--- src/rtl/dec_scan_pkg.sv ---
// dec_scan_pkg: shared types and helpers for the dec_scan_n decoder/scanner.
//   state_t   : FSM encoding (decode / scan wait / scan output)
//   MODE_*    : values of the mode input
//   onehot()  : MAX_N-bit index -> MAX_OUT_W-bit one-hot; callers cast
//               the result down to their own 2^N output width.
package dec_scan_pkg;

  typedef enum logic [1:0] {
    S_DEC       = 2'd0,
    S_SCAN_WAIT = 2'd1,
    S_SCAN_OUT  = 2'd2
  } state_t;

  localparam logic MODE_DEC  = 1'b0;
  localparam logic MODE_SCAN = 1'b1;

  // Widest select the helper supports; N above this is not supported.
  localparam int MAX_N     = 8;
  localparam int MAX_OUT_W = 1 << MAX_N;

  function automatic logic [MAX_OUT_W-1:0] onehot(input logic [MAX_N-1:0] idx);
    onehot      = '0;
    onehot[idx] = 1'b1;
  endfunction

endpackage

--- src/rtl/dec_onehot_core.sv ---
// dec_onehot_core: purely combinational N -> 2^N one-hot decoder.
//   sel : N-bit index (always in range, no illegal values)
//   y   : 2^N-bit pattern with only bit sel set
module dec_onehot_core
  import dec_scan_pkg::*;
#(
  parameter int N = 3
) (
  input  logic [N-1:0]        sel,
  output logic [(1<<N)-1:0]   y
);

  assign y = (1<<N)'(onehot(MAX_N'(sel)));

endmodule

--- src/rtl/dec_scan_n.sv ---
// dec_scan_n: registered N-to-2^N one-hot decoder with a valid/ready output
// stage and an auto-scan mode that walks the active bit across all outputs.
//
// Ports:
//   clk, rst          : rising-edge clock, synchronous active-high reset
//   en                : global enable; 0 freezes divider/state/acceptance
//   mode              : 0 = decode i, 1 = scan
//   i, in_valid       : select input and its valid
//   in_ready          : combinational, accept i this cycle
//   y                 : registered decoded pattern
//   out_valid         : y holds a pattern not yet taken
//   out_ready         : consumer takes y
//   idx               : index of the active bit of y
//   wrap              : one-cycle pulse on the scan step 2^N-1 -> 0
//
// Build option: define DEC_ACT_LOW_EN to drive y one-cold (reset all ones).
module dec_scan_n
  import dec_scan_pkg::*;
#(
  parameter  int N        = 3,
  parameter  int SCAN_DIV = 4,
  localparam int OUT_W    = 1 << N
) (
  input  logic             clk,
  input  logic             rst,
  input  logic             en,
  input  logic             mode,
  input  logic [N-1:0]     i,
  input  logic             in_valid,
  output logic             in_ready,
  output logic [OUT_W-1:0] y,
  output logic             out_valid,
  input  logic             out_ready,
  output logic [N-1:0]     idx,
  output logic             wrap
);

  localparam int          DW     = $clog2(SCAN_DIV + 1);
  localparam logic [DW-1:0] DIV_LD = DW'(SCAN_DIV - 1);

  state_t           state_q, state_d;
  logic [DW-1:0]    div_q, div_d;
  logic [N-1:0]     idx_q, idx_d, idx_inc, sel;
  logic [OUT_W-1:0] hot_q, hot_d, dec;
  logic             ov_q, ov_d, wrap_q, wrap_d;
  logic             xfer, slot_free, accept;

  assign idx_inc   = idx_q + N'(1);
  assign xfer      = ov_q && out_ready;
  // Output register is free now or frees at this edge.
  assign slot_free = !ov_q || out_ready;
  assign in_ready  = !rst && en && (state_q == S_DEC) && (mode == MODE_DEC) && slot_free;
  assign accept    = in_valid && in_ready;

  // Single decoder: decode mode feeds i, scan feeds the next index.
  assign sel = (state_q == S_DEC) ? i : idx_inc;

  dec_onehot_core #(.N(N)) u_core (
    .sel (sel),
    .y   (dec)
  );

  always_comb begin
    state_d = state_q;
    div_d   = div_q;
    idx_d   = idx_q;
    hot_d   = hot_q;
    ov_d    = ov_q && !xfer;   // a transfer may complete even with en=0
    wrap_d  = 1'b0;
    unique case (state_q)
      S_DEC: begin
        if (accept) begin
          hot_d = dec;
          idx_d = i;
          ov_d  = 1'b1;
        end else if (en && slot_free && mode == MODE_SCAN) begin
          state_d = S_SCAN_WAIT;
          div_d   = DIV_LD;
        end
      end
      S_SCAN_WAIT: begin
        if (en) begin
          if (slot_free && mode == MODE_DEC) begin
            state_d = S_DEC;
          end else if (div_q == '0) begin
            hot_d   = dec;
            idx_d   = idx_inc;
            ov_d    = 1'b1;
            wrap_d  = (idx_q == '1);
            state_d = S_SCAN_OUT;
          end else begin
            div_d = div_q - DW'(1);
          end
        end
      end
      S_SCAN_OUT: begin
        // !ov_q here means the step was taken while en=0; move on now.
        if (en && slot_free) begin
          if (mode == MODE_DEC) begin
            state_d = S_DEC;
          end else if (SCAN_DIV == 1) begin
            // No wait phase: present the next step in the transfer cycle
            // so the output changes every clock.
            hot_d  = dec;
            idx_d  = idx_inc;
            ov_d   = 1'b1;
            wrap_d = (idx_q == '1);
          end else begin
            state_d = S_SCAN_WAIT;
            div_d   = DIV_LD;
          end
        end
      end
      default: state_d = S_DEC;
    endcase
  end

  always_ff @(posedge clk) begin
    if (rst) begin
      state_q <= S_DEC;
      div_q   <= '0;
      idx_q   <= '0;
      hot_q   <= '0;
      ov_q    <= 1'b0;
      wrap_q  <= 1'b0;
    end else begin
      state_q <= state_d;
      div_q   <= div_d;
      idx_q   <= idx_d;
      hot_q   <= hot_d;
      ov_q    <= ov_d;
      wrap_q  <= wrap_d;
    end
  end

`ifdef DEC_ACT_LOW_EN
  assign y = ~hot_q;
`else
  assign y = hot_q;
`endif

  assign out_valid = ov_q;
  assign idx       = idx_q;
  assign wrap      = wrap_q;

endmodule
--- config.mk ---
export PLATFORM = ihp-sg13g2
export DESIGN_NAME = dec_scan_n
export DESIGN_NICKNAME = d
export VERILOG_FILES = /design/src/rtl/dec_scan_pkg.sv /design/src/rtl/dec_onehot_core.sv /design/src/rtl/dec_scan_n.sv
export SDC_FILE = /design/constraint.sdc
export NUM_CORES = 1
export LEC_CHECK = 0
export ABC_CLOCK_PERIOD_IN_PS = 1100
export BUFFER_PORTS_ARGS = -buffer_cell sg13g2_buf_1
export CAP_MARGIN = 20
export CORE_MARGIN = 20
export CORE_UTILIZATION = 40
export CTS_BUF_LIST = sg13g2_buf_4 sg13g2_buf_8
export DETAILED_ROUTE_END_ITERATION = 10
export SYNTH_ARGS = -nofsm -noshare
export SYNTH_HDL_FRONTEND = slang
export SYNTH_SLANG_ARGS = --single-unit
--- constraint.sdc ---
create_clock -name clk -period 1.1 [get_ports clk]
set_clock_uncertainty 0.05 [all_clocks]
set_input_delay 0.055 -clock clk [delete_from_list [all_inputs] [get_ports clk]]
set_output_delay 0.055 -clock clk [all_outputs]
set_load 0.005 [all_outputs]
* Word-level counts from Yosys, hierarchy flattened *
Index checks and enable logic that the tools add are counted.

storage, ports and cells
  bits of input ports = 9
  output and inout port bits = 14
  flip-flop bits (word level) = 18

operators by class
  add/subtract/negate cells = 2
  reductions and logical operators = 23
  multiplexer cells = 34
  eq/ne operators = 13
  order comparisons = 2
  bitwise gates (word level) = 4

operators with widths
  cell                 count
  $mux 3               12
  $mux 8               4
  $ne 2x2->1 const B   8
  $pmux 8 s2           1
  $mux 2               6
  $logic_and 1x1->1    11
  $reduce_and 5->1     2
  $lt 3x9->1 const B   1
  $pmux 3 s3           1
  $reduce_and 8->1     1
  $mux 1               6
  $pmux 2 s3           1
  $pmux 3 s2           1
  $reduce_or 5->1      1
  $not 1->1            4
  $add 3x1->3 const B  1
  $demux 1 s3          1
  $eq 3x3->1 const B   1
  $ge 3x1->1 const B   1
  $logic_not 1->1      3
  $logic_not 3->1      1
  $ne 3x3->1 const B   1
  $reduce_bool 3->1    1
  $sub 3x1->3 const B  1
  other kinds (7)      7

* Depth between registers and ports, before layout *
Gate-level depths: netlist of run 1.

  depth after elaboration = 10
  gate-level depth with buffers = 7
  depth with buffers taken out = 5

* Cells and area by module *
Synthesis of run 1 repeated with hierarchy kept, for this count alone.

unflattened totals
  cells, all modules = 134
  area, all modules = 1,939.4 um2

modules (own cells, without submodules)
  module           sequential area each (um2)  cells each  instances  area each (um2)
  dec_scan_n       881.8                       121         1          1,825.1
  dec_onehot_core  0.0                         13          1          114.3

* Least setup slack after synthesis of run 1 *
Ideal clock, no wire load.

  kind = register to register
  start = register state_q[0]
  end = register idx_q[1] (netlist: idx[1])
  required time = 924 ps
  arrival time = 982 ps
  setup slack = -58 ps
  cell stages (with the launch flop) = 8
  cells stage by stage = dfrbpq_1 -> nor2b_2 -> nand3_1 -> mux2_1 -> buf_4 -> buf_8 -> nand2b_1 -> a21oi_1

between the ends
  cells in the longest elaborated chain, start to end = 7
  elaborated cells on any way between the ends = 13

RTL lines
  item                            line                                RTL
  start: declaration              dec_scan_n.sv:41                    state_t state_q, state_d;
  start signal: assignment        dec_scan_n.sv:127                   state_q <= state_d;
  $logic_not 2->1                 dec_scan_n.sv:52, dec_scan_n.sv:70
  $logic_and 1x1->1 (3 in a row)  dec_scan_n.sv:52                    assign in_ready = !rst && en && (state_q == S_DEC) && (mode == MODE_DEC) && slot_free;
  $logic_and 1x1->1               dec_scan_n.sv:53                    assign accept = in_valid && in_ready;
  $ne 2x2->1 (no line)            -
  $reduce_and 5->1 (no line)      -
  end signal: assignment          dec_scan_n.sv:129                   idx_q <= idx_d;
  end: declaration                dec_scan_n.sv:43                    logic [N-1:0] idx_q, idx_d, idx_inc, sel;

Parallel ways exist; a longest one is shown, timed or not.
A chain may end at the register's enable or synchronous reset.

* Worst setup path in the final report of run 1 *
  start = register state_q[0]
  end = register idx_q[2] (netlist: idx[2])

Same word-level chain as after synthesis.

==> results.md, run 1 <==
- Top-count cell post-synth: dfrbpq_1
- Largest cells by area after synthesis: dfrbpq_1 47%, o21ai_1 7.7%, nand3b_1 6.7%
- FF+latch count, synth: 18
- Ports: 23
- Fillers: 255
- Initial Util: 0.431
- Synth top cells by count: 18 x dfrbpq_1, 16 x o21ai_1, 12 x a21oi_1, 12 x nand2b_1
- Worst Hold Class: input port to flip-flop
- Switching power: 0.248 mW
- Routed WL: 3750 um
- Main synth FF type: dfrbpq_1
- CP Max Fanout: 6
- Sink Count: 18
- Worst-path clk slew: 0.04 ns
- Worst reg-to-reg path cell count: 6
- Top-area cell type share of the netlist area: 0.467
- H-tree Lvls: 2
- Initial drt markers: 50
- Area Overhead vs Synth: 32.4%
- CTS Buf Count: 5
- R2R setup slack: 0.004 ns
- First-pass GRT wire length: 6230 um
- Mapped cell area: 0.00189 sq mm
- Hold Path Depth: 3
- Taps Inserted: 0
- Sequential Power Share: 0.653
- Vias: 1029
- Hold Fails Final Rpt: 0
- CTS tree: built
- Fin crit share: 0.997
- Worst path required time: 1.11 ns
- Worst vdd ir: 2470 uV
- RSZ-0062 raised after global routing: yes
- Core footprint: 0.00438 sq mm
- 1st-pass router iterations: 4
- Clock insertion delay at the later pin of the skew report: 0.19 ns
- Net Sw Frac: 0.177
- Ant diodes: 0
- Yosys top cell by area: dfrbpq_1
- Least-Margin Pin Slew: 0.205 ns
- R2R Path Start: state_q[0]$_SDFFE_PP0P_
- Wire per inst: 19.6 um
- Final worst slack: 0.00374 ns
- Vias in the first global route: 1071
- Crit path DAT: 1.11 ns
- Clock root cell: buf_4
- Max_slew headroom: 0.918
- Combinational cell fraction of total power: 0.113
- DP HPWL: 2950 um
- Initial antenna violation count: 0
- Fin nets: 199
- Register area share after synthesis: 0.467
- Gate count of the mapped netlist: 120
- Placement Setup Slack: -0.0352 ns
- Setup crit end: idx[2]$_SDFFE_PP0P_
- Max frequency: 912 MHz
- Endpoint of the worst register-to-register path: idx[2]$_SDFFE_PP0P_
- Vias per inst: 5.39
- Syn_area_per_cell: 15.7 sq um
- Max Cap Violations: 0
- Tmin final: 1.10 ns
- # port buffers: 22
- CTS max path bufs: 2
- Setup Viol. Count Final: 0
- Max-fanout violation count: 0
- Die Y: 109 um
- Die ar.: 0.0118 sq mm
- Yosys warnings: 1
- Final Max Slew Viols: 0
- Startpoint Class: flip-flop
- Critical path class: flip-flop to flip-flop
- Largest net degree at the start of global routing: 9
- Total track usage: 0.0472
- Post-route DRC violation count: 0
- Share of layout cells above drive strength 1: 0.126
- Critical Path Source: state_q[0]$_SDFFE_PP0P_
- Hold WS: 0.0537 ns
- Total grt overflow: 0
- Die X-Extent: 109 um
- Core Rows: 17
- Lkg Pwr: 126 nW
- Worst setup EP type: flip-flop
- Cts hold-fix bufs: 0
- Cell Pwr Density: 563 mW/mm^2
- Clock power share: 0.234
- Pint: 1.16 mW
- Distinct cell type count after synthesis: 28
- Status: finished, final reports clean
- Placer Congestion: 0.497
- Detail Route Antenna Nets: 0
cell families (layout without fill, tap and decap cells):
kind of cell,count (synthesis),after routing,synth area share
multiplexers,2,2,0.0192
other,1,18,0.00385
AND/OR/NAND/NOR,61,61,0.313
XOR/XNOR,1,1,0.00769
buffers and inverters,6,60,0.0346
AO/OA/AOI/OAI,31,31,0.155
flip-flops,18,18,0.467
how the worst min path moves through the flow:
stage,end,start,slack (ns)
after floorplan,idx[0]$_SDFFE_PP0P_,i[0],0.13
after global placement,div_q[2]$_SDFFE_PP0P_,div_q[2]$_SDFFE_PP0P_,0.23
after detailed placement,wrap,wrap$_SDFF_PP0_,0.23
after CTS,idx[0]$_SDFFE_PP0P_,i[0],0.05
after global routing,state_q[0]$_SDFFE_PP0P_,mode,0.08
final,idx[0]$_SDFFE_PP0P_,i[0],0.05
per-layer routing:
metal   wire (um)  vias up  global-route usage
Metal1          -      559                   -
Metal2       2060      456               0.121
Metal3       1600       14              0.0741
Metal4         99        0                   0
Metal5          0        -                   0
through the flow:
step | utilization | power, mW | TNS [ns] | std cells | area, sq um
finish | 0.570 | 1.41 | 0 | 191 | 2500
detailed placement | 0.526 | 1.07 | -0.0377 | 178 | 2300
global route | 0.570 | 1.47 | -0.752 | 191 | 2500
floorplan | - | 1.02 | -0.0824 | 137 | 2010
global placement | 0.526 | 1.07 | -0.0229 | 178 | 2300
CTS | 0.548 | 1.41 | 0 | 186 | 2400
layout by cell type, fill, tap and decap left out, types with 4 or more instances in the layout:
| cell type | netlist | layout |
|---|---|---|
| a21oi_1 | 12 | 10 |
| nand3b_1 | 10 | 10 |
| buf_1 | 3 | 46 |
| dfrbpq_1 | 18 | 15 |
| nand2_1 | 10 | 10 |
| inv_1 | 1 | 4 |
| o21ai_1 | 16 | 16 |
| buf_4 | 1 | 5 |
| nand2b_1 | 12 | 10 |
| tiehi | 1 | 18 |
| nor2_1 | 7 | 6 |
| nor3_1 | 6 | 5 |
sequential cells by signal (all words and copies together) (netlist names):
signal     cells
y              8
state_q        2
wrap           1
div_q          3
idx            3
out_valid      1
worst max-delay path, cell delays in order, from the launching register on:
cell      delay, ns
dfrbpq_2       0.21
nor2b_2        0.12
nand3_1        0.10
mux2_2         0.21
buf_8          0.10
or2_1          0.11
a21oi_2        0.07
power by group through the flow:
stage | sequential, mW | combinational (mW) | clock [mW]
after global routing | 0.918 | 0.179 | 0.376
after floorplan | 0.927 | 0.0912 | 0
after CTS | 0.916 | 0.145 | 0.346
after detailed placement | 0.927 | 0.141 | 0
after global placement | 0.926 | 0.141 | 0
final | 0.917 | 0.159 | 0.329
what timing repair did:
action / in CTS / in global routing
resized for setup: 4 / 11
pin swaps: 0 / 15
setup endpoints to repair: 5 / 13
hold endpoints to repair: 0 / 0
setup buffers: 0 / 5
gates cloned: 0 / 0
area by class of cell:
type                    count  area (sq um)  share of cell area
clock buffers               5          72.6              0.0290
inverters                   1          5.44             0.00218
multi-input cells          95           978               0.391
repair buffers             51           408               0.163
tie cells                  18           131              0.0523
clock inverters             3          16.3             0.00654
flip-flops and latches     18           887               0.355
No activity file was read; power rests on OpenSTA's default activity.
==> inputs of run 2 (changes only) <==
--- a/config.mk
+++ b/config.mk
@@ -9,9 +9,10 @@
 export BUFFER_PORTS_ARGS = -buffer_cell sg13g2_buf_1
 export CAP_MARGIN = 20
 export CORE_MARGIN = 20
-export CORE_UTILIZATION = 40
+export CORE_UTILIZATION = 45
 export CTS_BUF_LIST = sg13g2_buf_4 sg13g2_buf_8
 export DETAILED_ROUTE_END_ITERATION = 10
+export PLACE_DENSITY = 0.71
 export SYNTH_ARGS = -nofsm -noshare
 export SYNTH_HDL_FRONTEND = slang
 export SYNTH_SLANG_ARGS = --single-unit
==> constraint.sdc (replaced) <==
create_clock -name clk -period 1.1 [get_ports clk]
set_clock_uncertainty 0.05 [all_clocks]
set_input_delay 0.22 -clock clk [delete_from_list [all_inputs] [get_ports clk]]
set_output_delay 0.22 -clock clk [all_outputs]
set_load 0.005 [all_outputs]
==> run 2 against run 1 <==
  * The flow now finishes with violations (negative setup slack)
  * Register-to-register slack worse by 0.04 ns
  * Total power up 1.5%
  * Fmax down 3.7%
  * Worst hold slack better by 0.19 ns
  * Critical path depth up 1
  * Sequential power about the same
  * Non-clock buffer count up 12
  * Via count up 4.4%
  * Global-route usage up 0.56 points
  * Largest cell class unchanged
  * Largest power group unchanged
==> results.md, run 2 (same netlist as run 1, synthesis figures left out) <==
- R2R Path Start: state_q[1]$_SDFFE_PP0P_
- Initial Util: 0.485
- Cts hold-fix bufs: 0
- Tmin final: 1.14 ns
- Net Sw Frac: 0.177
- Worst reg-to-reg path cell count: 7
- Clock root cell: buf_4
- R2R setup slack: -0.04 ns
- Switching power: 0.252 mW
- Max-fanout violation count: 0
- Crit path DAT: 1.14 ns
- Setup Viol. Count Final: 2
- Least-Margin Pin Slew: 0.197 ns
- Total grt overflow: 0
- Area Overhead vs Synth: 40.3%
- 1st-pass router iterations: 4
- CTS tree: built
- Detail Route Metal4 WL: 136 um
- Util after Layout: 0.681
- WHS Endpoint: div_q[2]$_SDFFE_PP0P_
- Hold path start: div_q[2]$_SDFFE_PP0P_
- Fin nets: 211
- CTS max path bufs: 2
- Sequential Power Share: 0.642
- # port buffers: 22
- Placement Setup Slack: -0.0937 ns
- Vias per inst: 5.29
- CP Max Fanout: 7
- Largest net degree at the start of global routing: 9
- Die X-Extent: 105 um
- Startpoint Class: flip-flop
- Metal2 WL: 2410 um
- H-tree Lvls: 2
- Worst path required time: 1.10 ns
- Violated checks: negative setup slack
- Lkg Pwr: 88.4 nW
- Pint: 1.17 mW
- Combinational cell fraction of total power: 0.129
- CTS Buf Count: 5
- Critical path class: flip-flop to flip-flop
- Max Cap Violations: 0
- Max_slew headroom: 0.921
- Taps Inserted: 0
- Slowest-stage cell, CP: dfrbpq_2
- Endpoint of the worst register-to-register path: y[4]$_SDFFE_PP0P_
- Hold Fails Final Rpt: 0
- Critical Path Source: state_q[1]$_SDFFE_PP0P_
- Cell Pwr Density: 539 mW/mm^2
- Fin crit share: 1.04
- Routed WL: 4040 um
- Most frequent cells in the layout: 54 x buf_1, 18 x tiehi, 16 x o21ai_1
- Core Rows: 16
- First-pass GRT wire length: 6170 um
- Ant diodes: 0
- Worst Hold Class: flip-flop to flip-flop
- Max frequency: 878 MHz
- Hold Path Depth: 2
- Status: complete, but fails checks
- Clock insertion delay at the later pin of the skew report: 0.19 ns
- Wire per inst: 19.9 um
- Clock power share: 0.228
- RSZ-0062 raised after global routing: yes
- Initial antenna violation count: 0
- Detail Route Antenna Nets: 0
- Ports: 23
- Initial drt markers: 144
- Crit-path most repeated cell: buf_1
- CP peak stage delay: 0.20 ns
- Vias in the first global route: 1017
- DP HPWL: 2900 um
- Placer Congestion: 0.489
- Total track usage: 0.0528
- Worst-path clk slew: 0.04 ns
- Max FFs per register: 8
- Core footprint: 0.00389 sq mm
- Metal3 WL: 1500 um
- Final worst slack: -0.0389 ns
- Vias: 1074
- Commonest non-fill, non-tap cell in the layout: buf_1
- Worst setup EP type: flip-flop
- Hold WS: 0.239 ns
- Share of layout cells above drive strength 1: 0.153
- Crit-path cells: buf_1 -> nor2b_2 -> nand3_1 -> mux2_2 -> nand2b_2 -> buf_1 -> o21ai_1
- Final Max Slew Viols: 0
- Die ar.: 0.0110 sq mm
- Worst vdd ir: 4510 uV
- Post-route DRC violation count: 0
- Die Y: 105 um
- Setup Total Neg Slack: -0.0394 ns
- Sink Count: 18
-- run 2: changes by cell type in the layout (fill, tap and decap cells not counted), sizes merged --
| cell | change |
|---|---|
| buf | +12 |
-- run 2: area by class of cell --
| cell class | instances | area (sq um) |
|---|---|---|
| Timing Repair Buffer | 63 | 552 |
| Tie cell | 18 | 131 |
| Clock inverter | 3 | 16.3 |
| Multi-Input combinational cell | 95 | 983 |
| Fill cell | 209 | 1240 |
| Clock buffer | 5 | 72.6 |
| Sequential cell | 18 | 887 |
| Inverter | 1 | 5.44 |
-- run 2: per-stage QoR --
step           instances  power (mW)  area [sq um]
2_1_floorplan        137        1.02          2010
3_3_place_gp         181        1.06          2310
3_5_place_dp         181        1.07          2310
4_1_cts              193        1.40          2450
5_1_grt              203        1.49          2650
6_report             203        1.43          2650
-- run 2: per-layer routing --
metal	up-vias	GRT usage	share of wire
Metal5	-	0	0
Metal3	26	0.0674	0.37
Metal1	581	-	-
Metal2	467	0.154	0.60
Metal4	0	0.00271	0.034
-- run 2: timing repair --
item / in CTS / in global routing
pin swaps: 0 / 8
setup buffers: 4 / 10
setup endpoints to repair: 7 / 14
gates cloned: 0 / 0
gates resized for setup: 9 / 18
-- run 2: power by group through the flow --
stage | sequential (mW) | clock (mW) | combinational (mW)
4_1_cts | 0.916 | 0.336 | 0.149
3_5_place_dp | 0.927 | 0 | 0.140
5_1_grt | 0.917 | 0.367 | 0.204
2_1_floorplan | 0.927 | 0 | 0.0912
3_3_place_gp | 0.926 | 0 | 0.137
6_report | 0.916 | 0.326 | 0.184
-- run 2: worst max-delay path, delay by kind of cell, from the launching register on --
family                 cells  cell delay, ns
AO/OA/AOI/OAI              1            0.10
buffers and inverters      2            0.17
flip-flops                 1            0.20
multiplexers               1            0.19
AND/OR/NAND/NOR            3            0.29
-- run 2: worst max-delay path by stage --
stage	end	slack, ns	cells past startpoint
floorplan	idx[1]$_SDFFE_PP0P_	-0.02	7
global placement	idx[2]$_SDFFE_PP0P_	-0.05	7
detailed placement	y[2]$_SDFFE_PP0P_	-0.09	7
CTS	in_ready	0.009	5
global route	y[4]$_SDFFE_PP0P_	-0.09	7
finish	y[4]$_SDFFE_PP0P_	-0.04	7
==> inputs of run 3 (changes only) <==
--- a/config.mk
+++ b/config.mk
@@ -13,6 +13,7 @@
 export CTS_BUF_LIST = sg13g2_buf_4 sg13g2_buf_8
 export DETAILED_ROUTE_END_ITERATION = 10
 export PLACE_DENSITY = 0.71
+export SKIP_CTS_REPAIR_TIMING = 1
 export SYNTH_ARGS = -nofsm -noshare
 export SYNTH_HDL_FRONTEND = slang
 export SYNTH_SLANG_ARGS = --single-unit
==> run 3 against run 2 <==
  * The run still ends with negative setup slack unresolved
  * Critical path type unchanged
  * Largest cell class unchanged
  * Worst hold slack gained 0.0027 ns
  * First-iteration DRC count shrank 37%
  * Core utilization is 2.6 points lower
  * Sequential share of layout area rose by 1.2 points
  * Combinational power is 11% lower
  * Clock power about the same
  * Design area decreased by 3.8%
  * Setup slack got worse by 0.015 ns
==> results.md, run 3 (same netlist as run 1, synthesis figures left out) <==
- CP peak stage delay: 0.22 ns
- Core Rows: 16
- Vias: 1021
- Vias in the first global route: 995
- Die X-Extent: 105 um
- CTS max path bufs: 2
- Most frequent cells in the layout: 49 x buf_1, 18 x tiehi, 16 x o21ai_1, 16 x dfrbpq_1, 11 x nand2b_1
- Hold Path Depth: 2
- Most used routing layer in global routing: Metal2
- Metal4 usage: 0.00271
- Max-fanout violation count: 0
- 1st-pass router iterations: 3
- CP Max Fanout: 7
- Grt Metal2 use: 0.150
- Initial Util: 0.485
- Max FFs per register: 8
- CTS Buf Count: 5
- Cell Pwr Density: 552 mW/mm^2
- Worst Hold Class: flip-flop to flip-flop
- Total track usage: 0.0515
- Fin crit share: 1.05
- Worst-path clk slew: 0.04 ns
- Ports: 23
- Clock insertion delay at the later pin of the skew report: 0.19 ns
- Die ar.: 0.0110 sq mm
- Lkg Pwr: 93.1 nW
- Metal3 Track Usage GR: 0.0660
- First-pass GRT wire length: 6030 um
- Worst vdd ir: 4040 uV
- Taps Inserted: 0
- Slowest-stage cell, CP: dfrbpq_2
- RSZ-0062 raised after global routing: yes
- Worst path required time: 1.11 ns
- DP HPWL: 2900 um
- # port buffers: 22
- Area Overhead vs Synth: 35.0%
- Initial drt markers: 91
- Detail Route Antenna Nets: 0
- Max frequency: 867 MHz
- Vias per inst: 5.18
- Wire per inst: 19.5 um
- Hold WS: 0.242 ns
- Max_slew headroom: 0.924
- Clock root cell: buf_4
- Dpl cell area: 0.00231 sq mm
- Post-route DRC violation count: 0
- Total grt overflow: 0
- Worst setup EP type: flip-flop
- Critical path class: flip-flop to flip-flop
- Sink Count: 18
- Final instance area: 0.00255 sq mm
- Setup Viol. Count Final: 9
- Startpoint Class: flip-flop
- Max Cap Violations: 0
- Initial antenna violation count: 0
- Worst reg-to-reg path cell count: 7
- Commonest non-fill, non-tap cell in the layout: buf_1
- Violated checks: negative setup slack
- Placement Setup Slack: -0.0937 ns
- Tmin final: 1.15 ns
- Fin nets: 205
- Crit path DAT: 1.17 ns
- Share of layout cells above drive strength 1: 0.152
- Final Max Slew Viols: 0
- Ant diodes: 0
- H-tree Lvls: 2
- Routed WL: 3830 um
- Core footprint: 0.00389 sq mm
- Hold Fails Final Rpt: 0
- CTS tree: built
- Die Y: 105 um
- Largest net degree at the start of global routing: 9
- Placer Congestion: 0.489
- Final worst slack: -0.0537 ns
- Crit-path cells: nor2b_2 -> nand3_1 -> mux2_2 -> buf_2 -> buf_8 -> nor2b_1 -> nor3_2
- Status: complete, but fails checks
- Least-Margin Pin Slew: 0.191 ns
==> run 3: cell type report <==
class	instances	area [sq um]
fillers	215	1340
repair buffers	57	443
clock inverters	3	16.3
clock buffers	5	72.6
multi-input cells	95	994
flip-flops and latches	18	885
inverters	1	5.44
tie cells	18	131
==> run 3: worst paths after layout <==
kind / slack (ns) / to / start
worst max-delay path: -0.05 / y[2]$_SDFFE_PP0P_ / state_q[0]$_SDFFE_PP0P_
worst min-delay path: 0.24 / div_q[2]$_SDFFE_PP0P_ / div_q[2]$_SDFFE_PP0P_
worst max register to register: -0.05 / y[2]$_SDFFE_PP0P_ / state_q[0]$_SDFFE_PP0P_
worst min register to register: 0.24 / div_q[2]$_SDFFE_PP0P_ / div_q[2]$_SDFFE_PP0P_
==> run 3: through the flow <==
stage / cells / util / power, mW / setup TNS [ns]
5_1_grt: 197 / 0.655 / 1.47 / -0.832
3_3_place_gp: 181 / 0.593 / 1.06 / -0.306
6_report: 197 / 0.655 / 1.41 / -0.163
2_1_floorplan: 137 / - / 1.02 / -0.0824
4_1_cts: 189 / 0.616 / 1.39 / -0.311
3_5_place_dp: 181 / 0.593 / 1.07 / -0.704
==> run 3: worst max-delay path: cells and delay by family, from the launching register on <==
kind	cells	cell delay [ns]
buffers and inverters	2	0.18
DFF	1	0.22
and+or+nand+nor	4	0.38
muxes	1	0.20
==> run 3: metal layers <==
| layer | vias up | wire length (um) | share of wire |
|---|---|---|---|
| Metal1 | 570 | - | - |
| Metal2 | 434 | 2320 | 0.61 |
| Metal3 | 17 | 1400 | 0.36 |
| Metal4 | 0 | 111 | 0.029 |
| Metal5 | - | 0 | 0 |
==> run 3: power breakdown <==
part	internal (mW)	switching, mW	total [mW]
sequential	0.908	0.00960	0.917
clock	0.175	0.151	0.326
combinational	0.0754	0.0878	0.163
total	1.16	0.248	1.41
